--- config.mk ---
export PLATFORM = ihp-sg13g2
export DESIGN_NAME = fetch_sequencer
export DESIGN_NICKNAME = d
export VERILOG_FILES = /design/src/rtl/fetch_sequencer.sv
export SDC_FILE = /design/constraint.sdc
export NUM_CORES = 1
export LEC_CHECK = 0
export BUFFER_PORTS_ARGS = -buffer_cell sg13g2_buf_2
export CAP_MARGIN = 20
export CORE_MARGIN = 20
export CORE_UTILIZATION = 37
export CTS_CLUSTER_DIAMETER = 150
export CTS_CLUSTER_SIZE = 7
export DETAILED_ROUTE_END_ITERATION = 6
export GPL_ROUTABILITY_DRIVEN = 0
export HOLD_SLACK_MARGIN = 0.15
export PLACE_DENSITY = 0.67
export SETUP_SLACK_MARGIN = 0.02
export SLEW_MARGIN = 20
export SYNTH_ARGS = -nofsm -noshare
export SYNTH_HDL_FRONTEND = slang
export SYNTH_SLANG_ARGS = --single-unit
export TNS_END_PERCENT = 20
--- constraint.sdc ---
create_clock -name clk -period 2.5 [get_ports clk]
set_input_delay 0.25 -clock clk [delete_from_list [all_inputs] [get_ports clk]]
set_output_delay 0.25 -clock clk [all_outputs]
set_load 0.01 [all_outputs]
--- src/rtl/fetch_sequencer.sv ---
// Instruction-fetch sequencer: four byte reads per word, little-endian assembly, valid/ready to decode.
// Optional misaligned-redirect trap enabled by defining FETCH_ALIGN_TRAP_EN.
module fetch_sequencer #(
  parameter logic [31:0] RESET_PC = 32'h0000_0000
) (
  input  logic        clk,
  input  logic        rst,
  output logic        mem_rd,
  output logic [31:0] mem_addr,
  input  logic [7:0]  mem_rdata,
  input  logic        redirect_valid,
  input  logic [31:0] redirect_pc,
  output logic        inst_valid,
  input  logic        inst_ready,
  output logic [31:0] inst_word,
  output logic [31:0] inst_pc,
  output logic        fault
);

  typedef enum logic [2:0] {
    START = 3'd0,
    ISSUE = 3'd1,
    LAST  = 3'd2,
`ifdef FETCH_ALIGN_TRAP_EN
    FAULT = 3'd4,
`endif
    HOLD  = 3'd3
  } state_t;

  state_t      state_reg, state_next;
  logic [31:0] fetch_pc_reg, fetch_pc_next;
  logic [1:0]  cnt_reg, cnt_next;
  logic [31:0] inst_pc_reg;
  logic        capture_en;
  logic [1:0]  capture_idx;

  always_ff @(posedge clk or posedge rst) begin
    if (rst) begin
      state_reg    <= START;
      fetch_pc_reg <= RESET_PC;
      cnt_reg      <= 2'd0;
      inst_pc_reg  <= 32'd0;
    end else begin
      state_reg    <= state_next;
      fetch_pc_reg <= fetch_pc_next;
      cnt_reg      <= cnt_next;
      if (state_reg == LAST) inst_pc_reg <= fetch_pc_reg;
    end
  end

  always_comb begin
    state_next    = state_reg;
    fetch_pc_next = fetch_pc_reg;
    cnt_next      = cnt_reg;
    mem_rd        = 1'b0;
    mem_addr      = fetch_pc_reg + {30'd0, cnt_reg};
    inst_valid    = 1'b0;
    fault         = 1'b0;
    case (state_reg)
      START: state_next = ISSUE;
      ISSUE: begin
        mem_rd   = 1'b1;
        cnt_next = cnt_reg + 2'd1;
        if (cnt_reg == 2'd3) state_next = LAST;
      end
      LAST: state_next = HOLD;
      HOLD: begin
        inst_valid = 1'b1;
        if (inst_ready) begin
          fetch_pc_next = fetch_pc_reg + 32'd4;
          cnt_next      = 2'd0;
          state_next    = ISSUE;
        end
      end
`ifdef FETCH_ALIGN_TRAP_EN
      FAULT: fault = 1'b1;
`endif
      default: state_next = START;
    endcase
    // Redirect overrides everything, including a handshake completing this cycle.
    if (redirect_valid) begin
      fetch_pc_next = redirect_pc;
      cnt_next      = 2'd0;
`ifdef FETCH_ALIGN_TRAP_EN
      state_next    = (redirect_pc[1:0] != 2'd0) ? FAULT : ISSUE;
`else
      state_next    = ISSUE;
`endif
    end
  end

  // Byte k arrives one cycle after its read, so ISSUE with cnt=k+1 (or LAST for k=3) captures it.
  assign capture_en  = ((state_reg == ISSUE) && (cnt_reg != 2'd0)) || (state_reg == LAST);
  assign capture_idx = (state_reg == LAST) ? 2'd3 : (cnt_reg - 2'd1);

  genvar gi;
  generate
    for (gi = 0; gi < 4; gi++) begin : g_lane
      logic [7:0] lane_reg;
      always_ff @(posedge clk or posedge rst) begin
        if (rst) begin
          lane_reg <= 8'd0;
        end else if (capture_en && (capture_idx == 2'(gi))) begin
          lane_reg <= mem_rdata;
        end
      end
      assign inst_word[8*gi +: 8] = lane_reg;
    end
  endgenerate

  assign inst_pc = inst_pc_reg;

endmodule
Word level (Yosys, flattened, before mapping)
Cells that the tools add are included.
Cells by class
  $add $sub $neg: 4
  $mul: 0
  divide/modulo/power cells: 0
  $lt $le $gt $ge: 0
  equality and inequality tests: 9
  shift operators: 0
  mux-type cells: 13
  bitwise operators: 0
  reductions and logical operators: 15
Operators by type and width (count)
  $mux 32: 3
  $add 32x2->32: 1
  $add 32x3->32 const B: 1
  $pmux 3 s4: 1
  $mux 3: 3
  $eq 2x2->1 const B: 3
  $eq 3x2->1 const B: 2
  $mux 2: 3
  $ne 3x3->1 const B: 2
  $reduce_and 2->1: 3
  $reduce_bool 2->1: 3
  $logic_and 1x1->1: 5
  $pmux 2 s2: 1
  $eq 3x1->1 const B: 1
  $logic_not 3->1: 1
  $reduce_bool 3->1: 1
  $add 2x1->2 const B: 1
  $eq 2x1->1 const B: 1
  $logic_not 2->1: 1
  $mux 1: 2
  $sub 2x1->2 const B: 1
  $logic_or 1x1->1: 1
Storage, ports and cells
  register bits after elaboration: 101
  bits in latches: 0
  RAM bits: 0
  ROM bits: 0
  input port bits: 44
  output and inout bits: 99
  word-level logic and storage cells: 49
  memories kept: 0

Longest topological paths before layout
Gate-level depths: netlist (run 1).
  depth after elaboration: 4
  mapped depth: 8
  gate-level depth less buffers: 4

Least setup slack after synthesis (run 1)
OpenSTA, ideal clock, no wires.
  kind: register -> output
  start point: register fetch_pc_reg[6]
  end point: output mem_addr[21]
  arrival: 1.088 ns
  required time: 2.250 ns
  slack: 1.162 ns
  cell stages (with the launch flop): 9
  buffers on the path: 4
  cells stage by stage: dfrbpq_1 buf_8 nand4_1 buf_4 or4_1 buf_8 buf_16 nor3_2 xor2_1
On the way
  cells in the longest elaborated chain, start to end: 1
Ends and longest elaborated chain
  from (decl): RTL line 31  | logic [31:0] fetch_pc_reg, fetch_pc_next;
  from (signal assigned): RTL line 45  | fetch_pc_reg <= fetch_pc_next;
  $add 32x2->32: RTL line 56  | mem_addr = fetch_pc_reg + {30'd0, cnt_reg};
  to (decl): RTL line 9  | output logic [31:0] mem_addr,
No other way between the ends.

Worst setup path after layout (run 1)
  start point: register cnt_reg[1]
  end point: output mem_addr[31]
On the way
  cells in the longest elaborated chain, start to end: 1
Ends and longest elaborated chain
  from (decl): RTL line 32  | logic [1:0] cnt_reg, cnt_next;
  from (signal assigned): RTL line 46  | cnt_reg <= cnt_next;
  $add 32x2->32: RTL line 56
No other way between the ends.

==> metrics.log, run 1 <==
[metrics] outcome: finished with violations
[metrics] violated checks: fanout limit
[metrics] arrival time of data at the critical path endpoint: 1840 ps
[metrics] CP Buf/Inv Count: 2
[metrics] multi-input gate area in the final layout: 4160 sq um
[metrics] Period minus WS final: 2090 ps
[metrics] standard-cell row count: 42
[metrics] final global-route overflow total: 0
[metrics] number of sinks handled by clock tree synthesis: 100
[metrics] clock transition at the register clock pins on the worst setup and hold paths after CTS: 30 ps
[metrics] setup clock skew after layout: 8.13 ps
[metrics] number of warning messages in the yosys log: 1
[metrics] top fanout value on the critical path: 8
[metrics] maximum frequency from static timing analysis: 0.478 GHz
[metrics] global-route wire length before repair: 34.2 mm
[metrics] Reg area: 4900 sq um
[metrics] min setup slack post-route: 408 ps
[metrics] HP Class: primary input to register
[metrics] number of global-route vias before repair: 4733
[metrics] height of the chip: 204 microns
[metrics] number of max-fanout violations in the final report: 1
[metrics] category of the worst setup path launch point: register
[metrics] post-CTS setup repair buffer count: 0
[metrics] number of antenna-violating nets in the routed design: 0
[metrics] antenna diode count: 0
[metrics] switching power: 0.943 mW
[metrics] clock tree root driver cell: sg13g2_buf_8
[metrics] final routed wirelength across all metal layers: 22.6 mm
[metrics] portion of total power attributed to the clock network: 31.0%
[metrics] Slowest cell on crit path: sg13g2_or4_1
[metrics] Avg Inst Size Synth: 19.0 sq um
[metrics] Taps Inserted: 0
[metrics] Primary FF master, synth: sg13g2_dfrbpq_1
[metrics] cell area after technology mapping: 9950 sq um
[metrics] Metal4 Routed Length: 561 microns
[metrics] part of the cycle the worst path needs: 83.7%
[metrics] final setup violation count: 0
[metrics] number of max-capacitance violations reported: 0
[metrics] share of cells above drive strength 1: 24.7%
[metrics] Clk Latency, worst-skew pair: 300 ps
[metrics] number of levels in the clock H-tree: 4
[metrics] P_leak: 948 nW
[metrics] internal power contribution: 3.80 mW
[metrics] post-detailed-placement half-perimeter wirelength: 17.9 mm
[metrics] TritonCTS Buffers: 17
[metrics] total routed wire length on the Metal2 layer: 11.4 mm
[metrics] Fin. Hold Viols: 0
[metrics] CTS tree: built
[metrics] Max transition margin: 78.4%
[metrics] switching power share of the total: 19.9%
[metrics] Unique masters post-synth: 33
[metrics] kind of end point of the critical path: output port
[metrics] Tightest Pin Transition: 541 ps
[metrics] Fill cells: 1531
[metrics] Core Box Area: 26000 sq um
[metrics] Worst Setup Path Type: register to output port
[metrics] maximum number of pins on one net before global-route repair: 17
[metrics] drt initial violations: 265
[metrics] power density over cell area: 393 nW/um^2
[metrics] detail-routed via count per cell: 6.15
[metrics] Slew Viols, Final: 0
[metrics] number of design rule violations left after detail routing: 0
[metrics] Metal3 wire length: 10.6 mm
[metrics] Overall Global Routing Usage: 7.21%
[metrics] number of buffers added on ports: 141
[metrics] crit-path cells: a22oi_1, or4_1, buf_1, nor4_2, xor2_1, buf_2
[metrics] minimum setup slack among reg-to-reg paths: 800 ps
[metrics] final-layout worst hold slack: 163 ps
[metrics] area of the die: 41600 sq um
[metrics] net total in the final layout: 751
[metrics] fraction of the yosys area taken by sequential cells: 49.2%
[metrics] required time of the critical path: 2250 ps
[metrics] DP Worst Slack: 717 ps
[metrics] worst-case vdd ir drop: 3400 uV
[metrics] number of vias after detailed routing: 4410
[metrics] deepest clock path buffer count: 2
[metrics] overall die width: 204 microns
[metrics] routed length per placed instance: 31.5 microns
[metrics] number of antenna violations at the first check in global routing: 0
[metrics] power share of the combinational group: 14.0%
[metrics] sequential power share: 55.0%
[metrics] Mapped Nets: 569
[metrics] critical path's top delay family: simple AND/OR/NAND/NOR gates
[metrics] slowest cell delay on critical path: 350 ps
[metrics] gate count of the mapped netlist: 525
[metrics] aggregate negative setup slack: 0 ps
[metrics] boundary pin count: 143
[metrics] area overhead of the layout relative to synthesis: 21.3%
[metrics] starting density of the core: 38.3%
[metrics] first drt pass iteration count: 4
[metrics] synthesis-stage register bit count: 100
[metrics] setup repair after global routing missed its margin: false
==> power groups by stage <==
stage	registers, mW	logic [mW]	clock network (mW)
floorplan	2.62	0.359	0
global placement	2.61	0.629	0
detailed placement	2.63	0.638	0
CTS	2.61	0.672	1.50
global route	2.63	0.722	1.55
finish	2.61	0.662	1.47
==> final cells by class <==
cell class | instances | area share [%]
flip-flops and latches | 100 | 40.6
multi-input cells | 353 | 34.5
repair buffers | 223 | 17.7
clock buffers | 17 | 6.20
clock inverters | 12 | 0.541
inverters | 11 | 0.511
tie cells | 1 | 0.0601
==> worst register-to-register path, stage delays in order, from the launching register on <==
cell             delay [ps]
sg13g2_dfrbpq_1         280
sg13g2_nand4_1          450
sg13g2_or4_1            390
sg13g2_buf_1            190
sg13g2_or4_1            230
sg13g2_nand3_1           40
==> path summary, 6_finish.rpt <==
check / startpoint / endpoint / cells after the start
setup reg to reg: fetch_pc_reg[10] / fetch_pc_reg[30] / 5
min in group asynchronous: rst / inst_pc[28] / 2
hold / removal: redirect_pc[22] / fetch_pc_reg[22] / 3
max in group asynchronous: rst / inst_pc[15] / 5
hold reg to reg: inst_pc[18] / inst_pc[18] / 2
setup / recovery: cnt_reg[1] / mem_addr[31] / 6
==> layout by cell type (no fill, tap or decap) <==
cell type	count
sg13g2_dlygate4sd3_1	28
sg13g2_and2_1	3
sg13g2_a22oi_1	11
sg13g2_nor3_1	17
sg13g2_a21o_1	2
sg13g2_mux2_1	56
sg13g2_xor2_1	16
sg13g2_nor2b_1	15
sg13g2_and3_1	1
sg13g2_nand2b_1	4
sg13g2_xnor2_1	29
sg13g2_tielo	1
sg13g2_or4_1	12
sg13g2_o21ai_1	39
sg13g2_buf_8	1
sg13g2_nand4_1	19
sg13g2_or2_1	5
sg13g2_nor2_1	19
sg13g2_nor4_2	7
sg13g2_a21oi_1	4
sg13g2_nand2_1	43
sg13g2_buf_2	143
sg13g2_inv_1	22
sg13g2_inv_2	1
sg13g2_nor4_1	6
sg13g2_buf_16	16
sg13g2_dfrbpq_1	100
sg13g2_and4_1	5
sg13g2_nand3_1	31
sg13g2_nor2_2	1
sg13g2_mux2_2	1
sg13g2_nor3_2	7
sg13g2_buf_1	52
==> kinds of logic after synthesis <==
kind of cell	Yosys count	share of synthesized area, %
muxes	57	10.4
buffers and inverters	71	8.88
and+or+nand+nor	195	19.5
AOI/OAI and AO/OA	56	5.37
other	1	0.0729
xor gates and xnor gates	45	6.56
DFF	100	49.2
==> stage by stage <==
| step | std cells | instance area (sq um) | power [mW] | util, % |
|---|---|---|---|---|
| after CTS | 717 | 12100 | 4.78 | 46.5 |
| after detailed placement | 660 | 10800 | 3.27 | 41.6 |
| after global routing | 717 | 12100 | 4.91 | 46.5 |
| after global placement | 660 | 10800 | 3.24 | 41.6 |
| final | 717 | 12100 | 4.74 | 46.5 |
| after floorplan | 525 | 9950 | 2.98 | - |
==> routing by layer <==
| metal | GRT usage [%] | part of all wire [%] | vias to the layer above |
|---|---|---|---|
| Metal1 | - | - | 2278 |
| Metal2 | 17.2 | 50 | 2043 |
| Metal3 | 12.0 | 47 | 87 |
| Metal4 | 0.159 | 2.5 | 2 |
| Metal5 | 0 | 0.027 | - |
==> synthesized netlist by cell type (15+ instances only) <==
cell type | number | share of area (%)
sg13g2_buf_1 | 21 | 1.5
sg13g2_nor2b_1 | 15 | 1.4
sg13g2_xnor2_1 | 29 | 4.2
sg13g2_xor2_1 | 16 | 2.3
sg13g2_nor3_1 | 17 | 1.5
sg13g2_nand2_1 | 43 | 3.1
sg13g2_nand4_1 | 19 | 2.1
sg13g2_nor2_1 | 19 | 1.4
sg13g2_nand3_1 | 31 | 2.8
sg13g2_dfrbpq_1 | 100 | 49
sg13g2_mux2_1 | 56 | 10
sg13g2_o21ai_1 | 39 | 3.6
==> repair_timing <==
action | CTS | global route
resized for setup | 0 | 0
hold buffers | 28 | 0
endpoints found under the hold margin | 48 | 0
(Power assumes the default switching activity.)
==> inputs of run 2 (changes only) <==
==> constraint.sdc (replaced) <==
create_clock -name clk -period 2.1 [get_ports clk]
set_input_delay 0.21 -clock clk [delete_from_list [all_inputs] [get_ports clk]]
set_output_delay 0.21 -clock clk [all_outputs]
set_load 0.01 [all_outputs]
==> run 2 against run 1 <==
  * The flow still finishes with violations (fanout limit)
  * Combinational power rose by 23%
  * Flip-flop and latch count unchanged
  * Largest cell class unchanged
  * Non-clock buffer count up 23
  * Critical path depth did not move
  * Critical path type unchanged
  * Routed wire length up 0.64%
  * Worst hold slack better by 18 ps
  * Largest power group unchanged
  * Register-to-register slack got worse by 320 ps
  * Design area increased by 2.6%
  * Utilization increased by 1.2 points
==> metrics.log, run 2 (synthesized netlist as in run 1, its figures left out) <==
[metrics] Max transition margin: 78.0%
[metrics] clock tree root driver cell: sg13g2_buf_8
[metrics] number of max-fanout violations in the final report: 1
[metrics] share of cells above drive strength 1: 24.2%
[metrics] part of the cycle the worst path needs: 92.2%
[metrics] kind of end point of the critical path: output port
[metrics] Clk Latency, worst-skew pair: 310 ps
[metrics] placed cells: 664
[metrics] launch instance of the worst min-delay path: redirect_valid
[metrics] HP Class: primary input to register
[metrics] top fanout value on the critical path: 8
[metrics] number of antenna-violating nets in the routed design: 0
[metrics] number of global-route vias before repair: 4841
[metrics] category of the worst setup path launch point: register
[metrics] multi-input gate area in the final layout: 4160 sq um
[metrics] first drt pass iteration count: 4
[metrics] outcome: finished with violations
[metrics] arrival time of data at the critical path endpoint: 1730 ps
[metrics] number of levels in the clock H-tree: 4
[metrics] Taps Inserted: 0
[metrics] post-detailed-placement half-perimeter wirelength: 17.7 mm
[metrics] detail-routed via count per cell: 6.20
[metrics] overall die width: 204 microns
[metrics] standard-cell row count: 42
[metrics] Reg2Reg Launch Point: fetch_pc_reg[6]
[metrics] number of buffers added on ports: 141
[metrics] setup repair after global routing missed its margin: true
[metrics] setup clock skew after layout: 18.6 ps
[metrics] Slew Viols, Final: 0
[metrics] routed length per placed instance: 30.7 microns
[metrics] TritonCTS Buffers: 17
[metrics] number of antenna violations at the first check in global routing: 0
[metrics] Overall Global Routing Usage: 7.28%
[metrics] antenna diode count: 0
[metrics] number of sinks handled by clock tree synthesis: 100
[metrics] commonest cells after routing, fill and taps aside: 142 x sg13g2_buf_2, 100 x sg13g2_dfrbpq_1, 61 x sg13g2_buf_1
[metrics] Core Box Area: 26000 sq um
[metrics] violated checks: fanout limit
[metrics] final setup violation count: 0
[metrics] launching element of the worst setup path: fetch_pc_reg[2]
[metrics] Tightest Pin Transition: 551 ps
[metrics] final routed wirelength across all metal layers: 22.7 mm
[metrics] global-route wire length before repair: 34.5 mm
[metrics] maximum frequency from static timing analysis: 0.516 GHz
[metrics] drt initial violations: 257
[metrics] area overhead of the layout relative to synthesis: 24.4%
[metrics] net total in the final layout: 774
[metrics] Period minus WS final: 1940 ps
[metrics] number of design rule violations left after detail routing: 0
[metrics] deepest clock path buffer count: 2
[metrics] Worst Setup Path Type: register to output port
[metrics] aggregate negative setup slack: 0 ps
[metrics] height of the chip: 204 microns
[metrics] clock transition at the register clock pins on the worst setup and hold paths after CTS: 30 ps
[metrics] Fill cells: 1488
[metrics] starting density of the core: 38.3%
[metrics] maximum number of pins on one net before global-route repair: 17
[metrics] final global-route overflow total: 0
[metrics] boundary pin count: 143
[metrics] Fin. Hold Viols: 0
[metrics] area of the die: 41600 sq um
[metrics] number of max-capacitance violations reported: 0
[metrics] number of vias after detailed routing: 4586
[metrics] Final Total Pwr: 5.67 mW
[metrics] number of standard cells in the layout, taps in and fillers out: 740
[metrics] P_leak: 939 nW
[metrics] power density over cell area: 458 nW/um^2
[metrics] Reg area: 4900 sq um
[metrics] most common library cell in the layout ignoring fill and taps: sg13g2_buf_2
[metrics] worst-case vdd ir drop: 8960 uV
[metrics] required time of the critical path: 1890 ps
[metrics] CTS tree: built
## run 2: area by class of cell
type / instances / area share (%)
Tie cell: 1 / 0.0586
Timing Repair Buffer: 246 / 19.7
Inverter: 11 / 0.513
Clock buffer: 17 / 6.05
Clock inverter: 12 / 0.527
Sequential cell: 100 / 39.5
Multi-Input combinational cell: 353 / 33.6
## run 2: path summary, 6_finish.rpt
check	to	slack, ps	cells after the start
setup / recovery	mem_addr[24]	160	6
hold / removal	fetch_pc_reg[26]	180	4
setup reg to reg	fetch_pc_reg[22]	480	8
hold reg to reg	inst_pc[13]	290	2
max in group asynchronous	fetch_pc_reg[14]	960	5
min in group asynchronous	fetch_pc_reg[28]	530	3
## run 2: worst max-delay path: stages, from the launching register on
cell	delay, ps
sg13g2_dfrbpq_1	260
sg13g2_nand3_1	170
sg13g2_buf_1	180
sg13g2_nor4_2	370
sg13g2_nand4_1	220
sg13g2_xnor2_1	140
sg13g2_buf_2	100
## run 2: power breakdown
part	total [mW]	internal, mW	switching [mW]
Clock	1.76	1.16	0.599
Sequential	3.10	2.95	0.151
Combinational	0.816	0.434	0.382
Total	5.67	4.54	1.13
## run 2: through the flow
step / hold WS, ps / util (%) / area, sq um / setup slack, ps
floorplan: 288 / - / 9960 / 802
global placement: 274 / 41.8 / 10900 / 507
detailed placement: 279 / 41.8 / 10900 / 412
CTS: 155 / 47.5 / 12300 / 87.8
global route: 161 / 47.7 / 12400 / 1.19
finish: 181 / 47.7 / 12400 / 163
## run 2: timing repair
item,in CTS,in global routing
endpoints found under the setup margin,0,8
setup buffers,0,6
hold endpoints to repair,65,0
resized for setup,0,0
hold buffers,41,0
## run 2: layer usage
metal   wire [microns]  global-route usage [%]  up-vias
Metal5               9                       0        -
Metal4             717                   0.254        3
Metal3           10600                    12.1      101
Metal2           11400                    17.4     2157
Metal1               -                       -     2325
==> inputs of run 3 (changes only) <==
--- a/config.mk
+++ b/config.mk
@@ -13,10 +13,10 @@
 export CTS_CLUSTER_SIZE = 7
 export DETAILED_ROUTE_END_ITERATION = 6
 export GPL_ROUTABILITY_DRIVEN = 0
+export GPL_TIMING_DRIVEN = 0
 export HOLD_SLACK_MARGIN = 0.15
 export PLACE_DENSITY = 0.67
 export SETUP_SLACK_MARGIN = 0.02
-export SLEW_MARGIN = 20
 export SYNTH_ARGS = -nofsm -noshare
 export SYNTH_HDL_FRONTEND = slang
 export SYNTH_SLANG_ARGS = --single-unit
==> run 3 against run 2 <==
  * The flow still finishes with violations (fanout limit)
  * Critical path depth grew 5
  * Critical endpoint is now mem_addr[25]
  * Combinational power grew 12%
  * First-iteration DRC count grew 1.6%
  * Clock skew shrank 14 ps
  * Largest power group unchanged
  * Utilization grew 2.8 points
  * Largest cell class unchanged
  * Power grew 0.98%
  * Via count grew 4.6%
  * Design area grew 5.9%
==> metrics.log, run 3 (synthesized netlist as in run 1, its figures left out) <==
[metrics] outcome: finished with violations
[metrics] violated checks: fanout limit
[metrics] category of the worst setup path launch point: register
[metrics] area of the die: 41600 sq um
[metrics] standard-cell row count: 42
[metrics] first drt pass iteration count: 4
[metrics] kind of end point of the critical path: output port
[metrics] number of antenna-violating nets in the routed design: 0
[metrics] Period minus WS final: 1950 ps
[metrics] TritonCTS Buffers: 17
[metrics] Taps Inserted: 0
[metrics] cell seen most often among critical-path stages: sg13g2_buf_8
[metrics] starting density of the core: 38.3%
[metrics] number of vias after detailed routing: 4797
[metrics] deepest clock path buffer count: 2
[metrics] boundary pin count: 143
[metrics] Slew Viols, Final: 0
[metrics] antenna diode count: 0
[metrics] worst-case vdd ir drop: 4160 uV
[metrics] setup repair after global routing missed its margin: false
[metrics] drt initial violations: 261
[metrics] Max transition margin: 83.5%
[metrics] maximum number of pins on one net before global-route repair: 17
[metrics] post-detailed-placement half-perimeter wirelength: 19.6 mm
[metrics] P_leak: 906 nW
[metrics] number of max-capacitance violations reported: 0
[metrics] final standard cell utilization of the core: 50.5%
[metrics] Core Box Area: 26000 sq um
[metrics] number of buffers added on ports: 140
[metrics] Slowest cell on crit path: sg13g2_dfrbpq_2
[metrics] number of max-fanout violations in the final report: 1
[metrics] Tightest Pin Transition: 413 ps
[metrics] power density over cell area: 437 nW/um^2
[metrics] HP Class: primary input to register
[metrics] launch instance of the worst min-delay path: inst_ready
[metrics] final routed wirelength across all metal layers: 25.1 mm
[metrics] height of the chip: 204 microns
[metrics] Clk Latency, worst-skew pair: 300 ps
[metrics] detail-routed via count per cell: 6.13
[metrics] critical path's top delay family: buffers and inverters
[metrics] number of antenna violations at the first check in global routing: 0
[metrics] Overall Global Routing Usage: 8.02%
[metrics] routed length per placed instance: 32.1 microns
[metrics] clock transition at the register clock pins on the worst setup and hold paths after CTS: 30 ps
[metrics] overall die width: 204 microns
[metrics] CP Buf/Inv Count: 7
[metrics] number of sinks handled by clock tree synthesis: 100
[metrics] arrival time of data at the critical path endpoint: 1740 ps
[metrics] worst reg-to-reg path cell count: 11
[metrics] CTS tree: built
[metrics] slowest cell delay on critical path: 190 ps
[metrics] Endpoint, Worst Hold: state_reg[1]
[metrics] Fin. Hold Viols: 0
[metrics] hold-critical path depth: 4
[metrics] final-layout worst hold slack: 183 ps
[metrics] aggregate negative setup slack: 0 ps
[metrics] maximum frequency from static timing analysis: 0.513 GHz
[metrics] most common library cell in the layout ignoring fill and taps: sg13g2_buf_2
[metrics] share of cells above drive strength 1: 28.6%
[metrics] commonest cells after routing, fill and taps aside: 150 x sg13g2_buf_2, 96 x sg13g2_dfrbpq_1, 65 x sg13g2_buf_1
[metrics] final setup violation count: 0
[metrics] number of levels in the clock H-tree: 4
[metrics] worst reg2reg path endpoint: fetch_pc_reg[18]
[metrics] minimum setup slack among reg-to-reg paths: 390 ps
[metrics] required time of the critical path: 1890 ps
[metrics] area overhead of the layout relative to synthesis: 31.8%
[metrics] global-route wire length before repair: 37.6 mm
[metrics] Reg2Reg Launch Point: fetch_pc_reg[5]
[metrics] net total in the final layout: 817
[metrics] number of global-route vias before repair: 5074
[metrics] crit-path cells: buf_8, buf_8, and4_1, buf_2, buf_8, nand4_1, buf_4, buf_4, nor4_2, xor2_1, buf_2
[metrics] clock tree root driver cell: sg13g2_buf_8
[metrics] final global-route overflow total: 0
[metrics] part of the cycle the worst path needs: 92.8%
[metrics] setup clock skew after layout: 4.67 ps
[metrics] Worst Setup Path Type: register to output port
[metrics] top fanout value on the critical path: 8
[metrics] number of design rule violations left after detail routing: 0
==> run 3: cell count changes in the layout (fill, tap and decap cells not counted) <==
cell                  before  now
sg13g2_buf_8               2   18
sg13g2_buf_4               1   16
sg13g2_buf_2             142  150
sg13g2_buf_1              61   65
sg13g2_dfrbpq_1          100   96
sg13g2_dfrbpq_2            0    4
sg13g2_buf_16             16   17
sg13g2_dlygate4sd3_1      41   40
sg13g2_nor2_1             19   18
sg13g2_nor2_2              1    2
==> run 3: timing repair <==
item	CTS	global route
pin swaps	2	3
setup buffers	0	3
setup endpoints to repair	11	11
hold buffers	40	0
endpoints found under the hold margin	64	0
gates resized for setup	6	12
==> run 3: worst max path at each step <==
| stage | startpoint | endpoint | slack, ps | depth (start not counted) |
|---|---|---|---|---|
| 5_1_grt | cnt_reg[0] | mem_addr[24] | 20 | 8 |
| 6_report | fetch_pc_reg[14] | mem_addr[25] | 150 | 11 |
| 2_1_floorplan | fetch_pc_reg[6] | mem_addr[21] | 800 | 8 |
| 4_1_cts | fetch_pc_reg[5] | mem_addr[12] | 20 | 11 |
| 3_5_place_dp | fetch_pc_reg[14] | mem_addr[25] | 130 | 11 |
| 3_3_place_gp | rst | inst_pc[5] | 360 | 2 |
==> run 3: metal layers <==
layer / wire length (microns) / GRT usage, % / part of all wire, % / vias to the layer above
Metal2: 12500 / 19.3 / 50 / 2260
Metal1: - / - / - / 2411
Metal4: 906 / 0.0424 / 3.6 / 3
Metal5: 20 / 0 / 0.080 / -
Metal3: 11700 / 13.4 / 46 / 123
==> run 3: cell type report <==
type	count	area [sq um]
fillers	1470	12900
flip-flops and latches	100	4910
multi-input cells	353	4170
repair buffers	229	2340
plain buffers	60	822
clock buffers	17	749
clock inverters	12	65.3
inverters	11	63.5
tie cells	1	7.26
==> run 3: power breakdown <==
part | switching [mW] | total, mW | internal [mW]
clock network | 0.588 | 1.75 | 1.16
logic | 0.427 | 0.914 | 0.487
registers | 0.118 | 3.07 | 2.95
total | 1.13 | 5.73 | 4.60
==> run 3: per-stage QoR <==
| step | area, sq um | worst slack, ps | instances | total power, mW |
|---|---|---|---|---|
| final | 13100 | 151 | 783 | 5.73 |
| after global routing | 13100 | 24.2 | 783 | 5.93 |
| after CTS | 13000 | 16.2 | 780 | 5.76 |
| after detailed placement | 11600 | 127 | 711 | 3.95 |
| after global placement | 11200 | 360 | 665 | 3.92 |
| after floorplan | 9960 | 802 | 525 | 3.54 |
==> run 3: worst register-to-register path, stage by stage (launching register included) <==
cell and delay, ps:
sg13g2_dfrbpq_2 190, sg13g2_buf_8 80, sg13g2_nand4_1 110, sg13g2_buf_4 110, sg13g2_buf_4 90, sg13g2_or4_1 190
sg13g2_buf_4 90, sg13g2_buf_1 170, sg13g2_buf_8 130, sg13g2_buf_1 170, sg13g2_or4_1 230, sg13g2_nand3_1 50
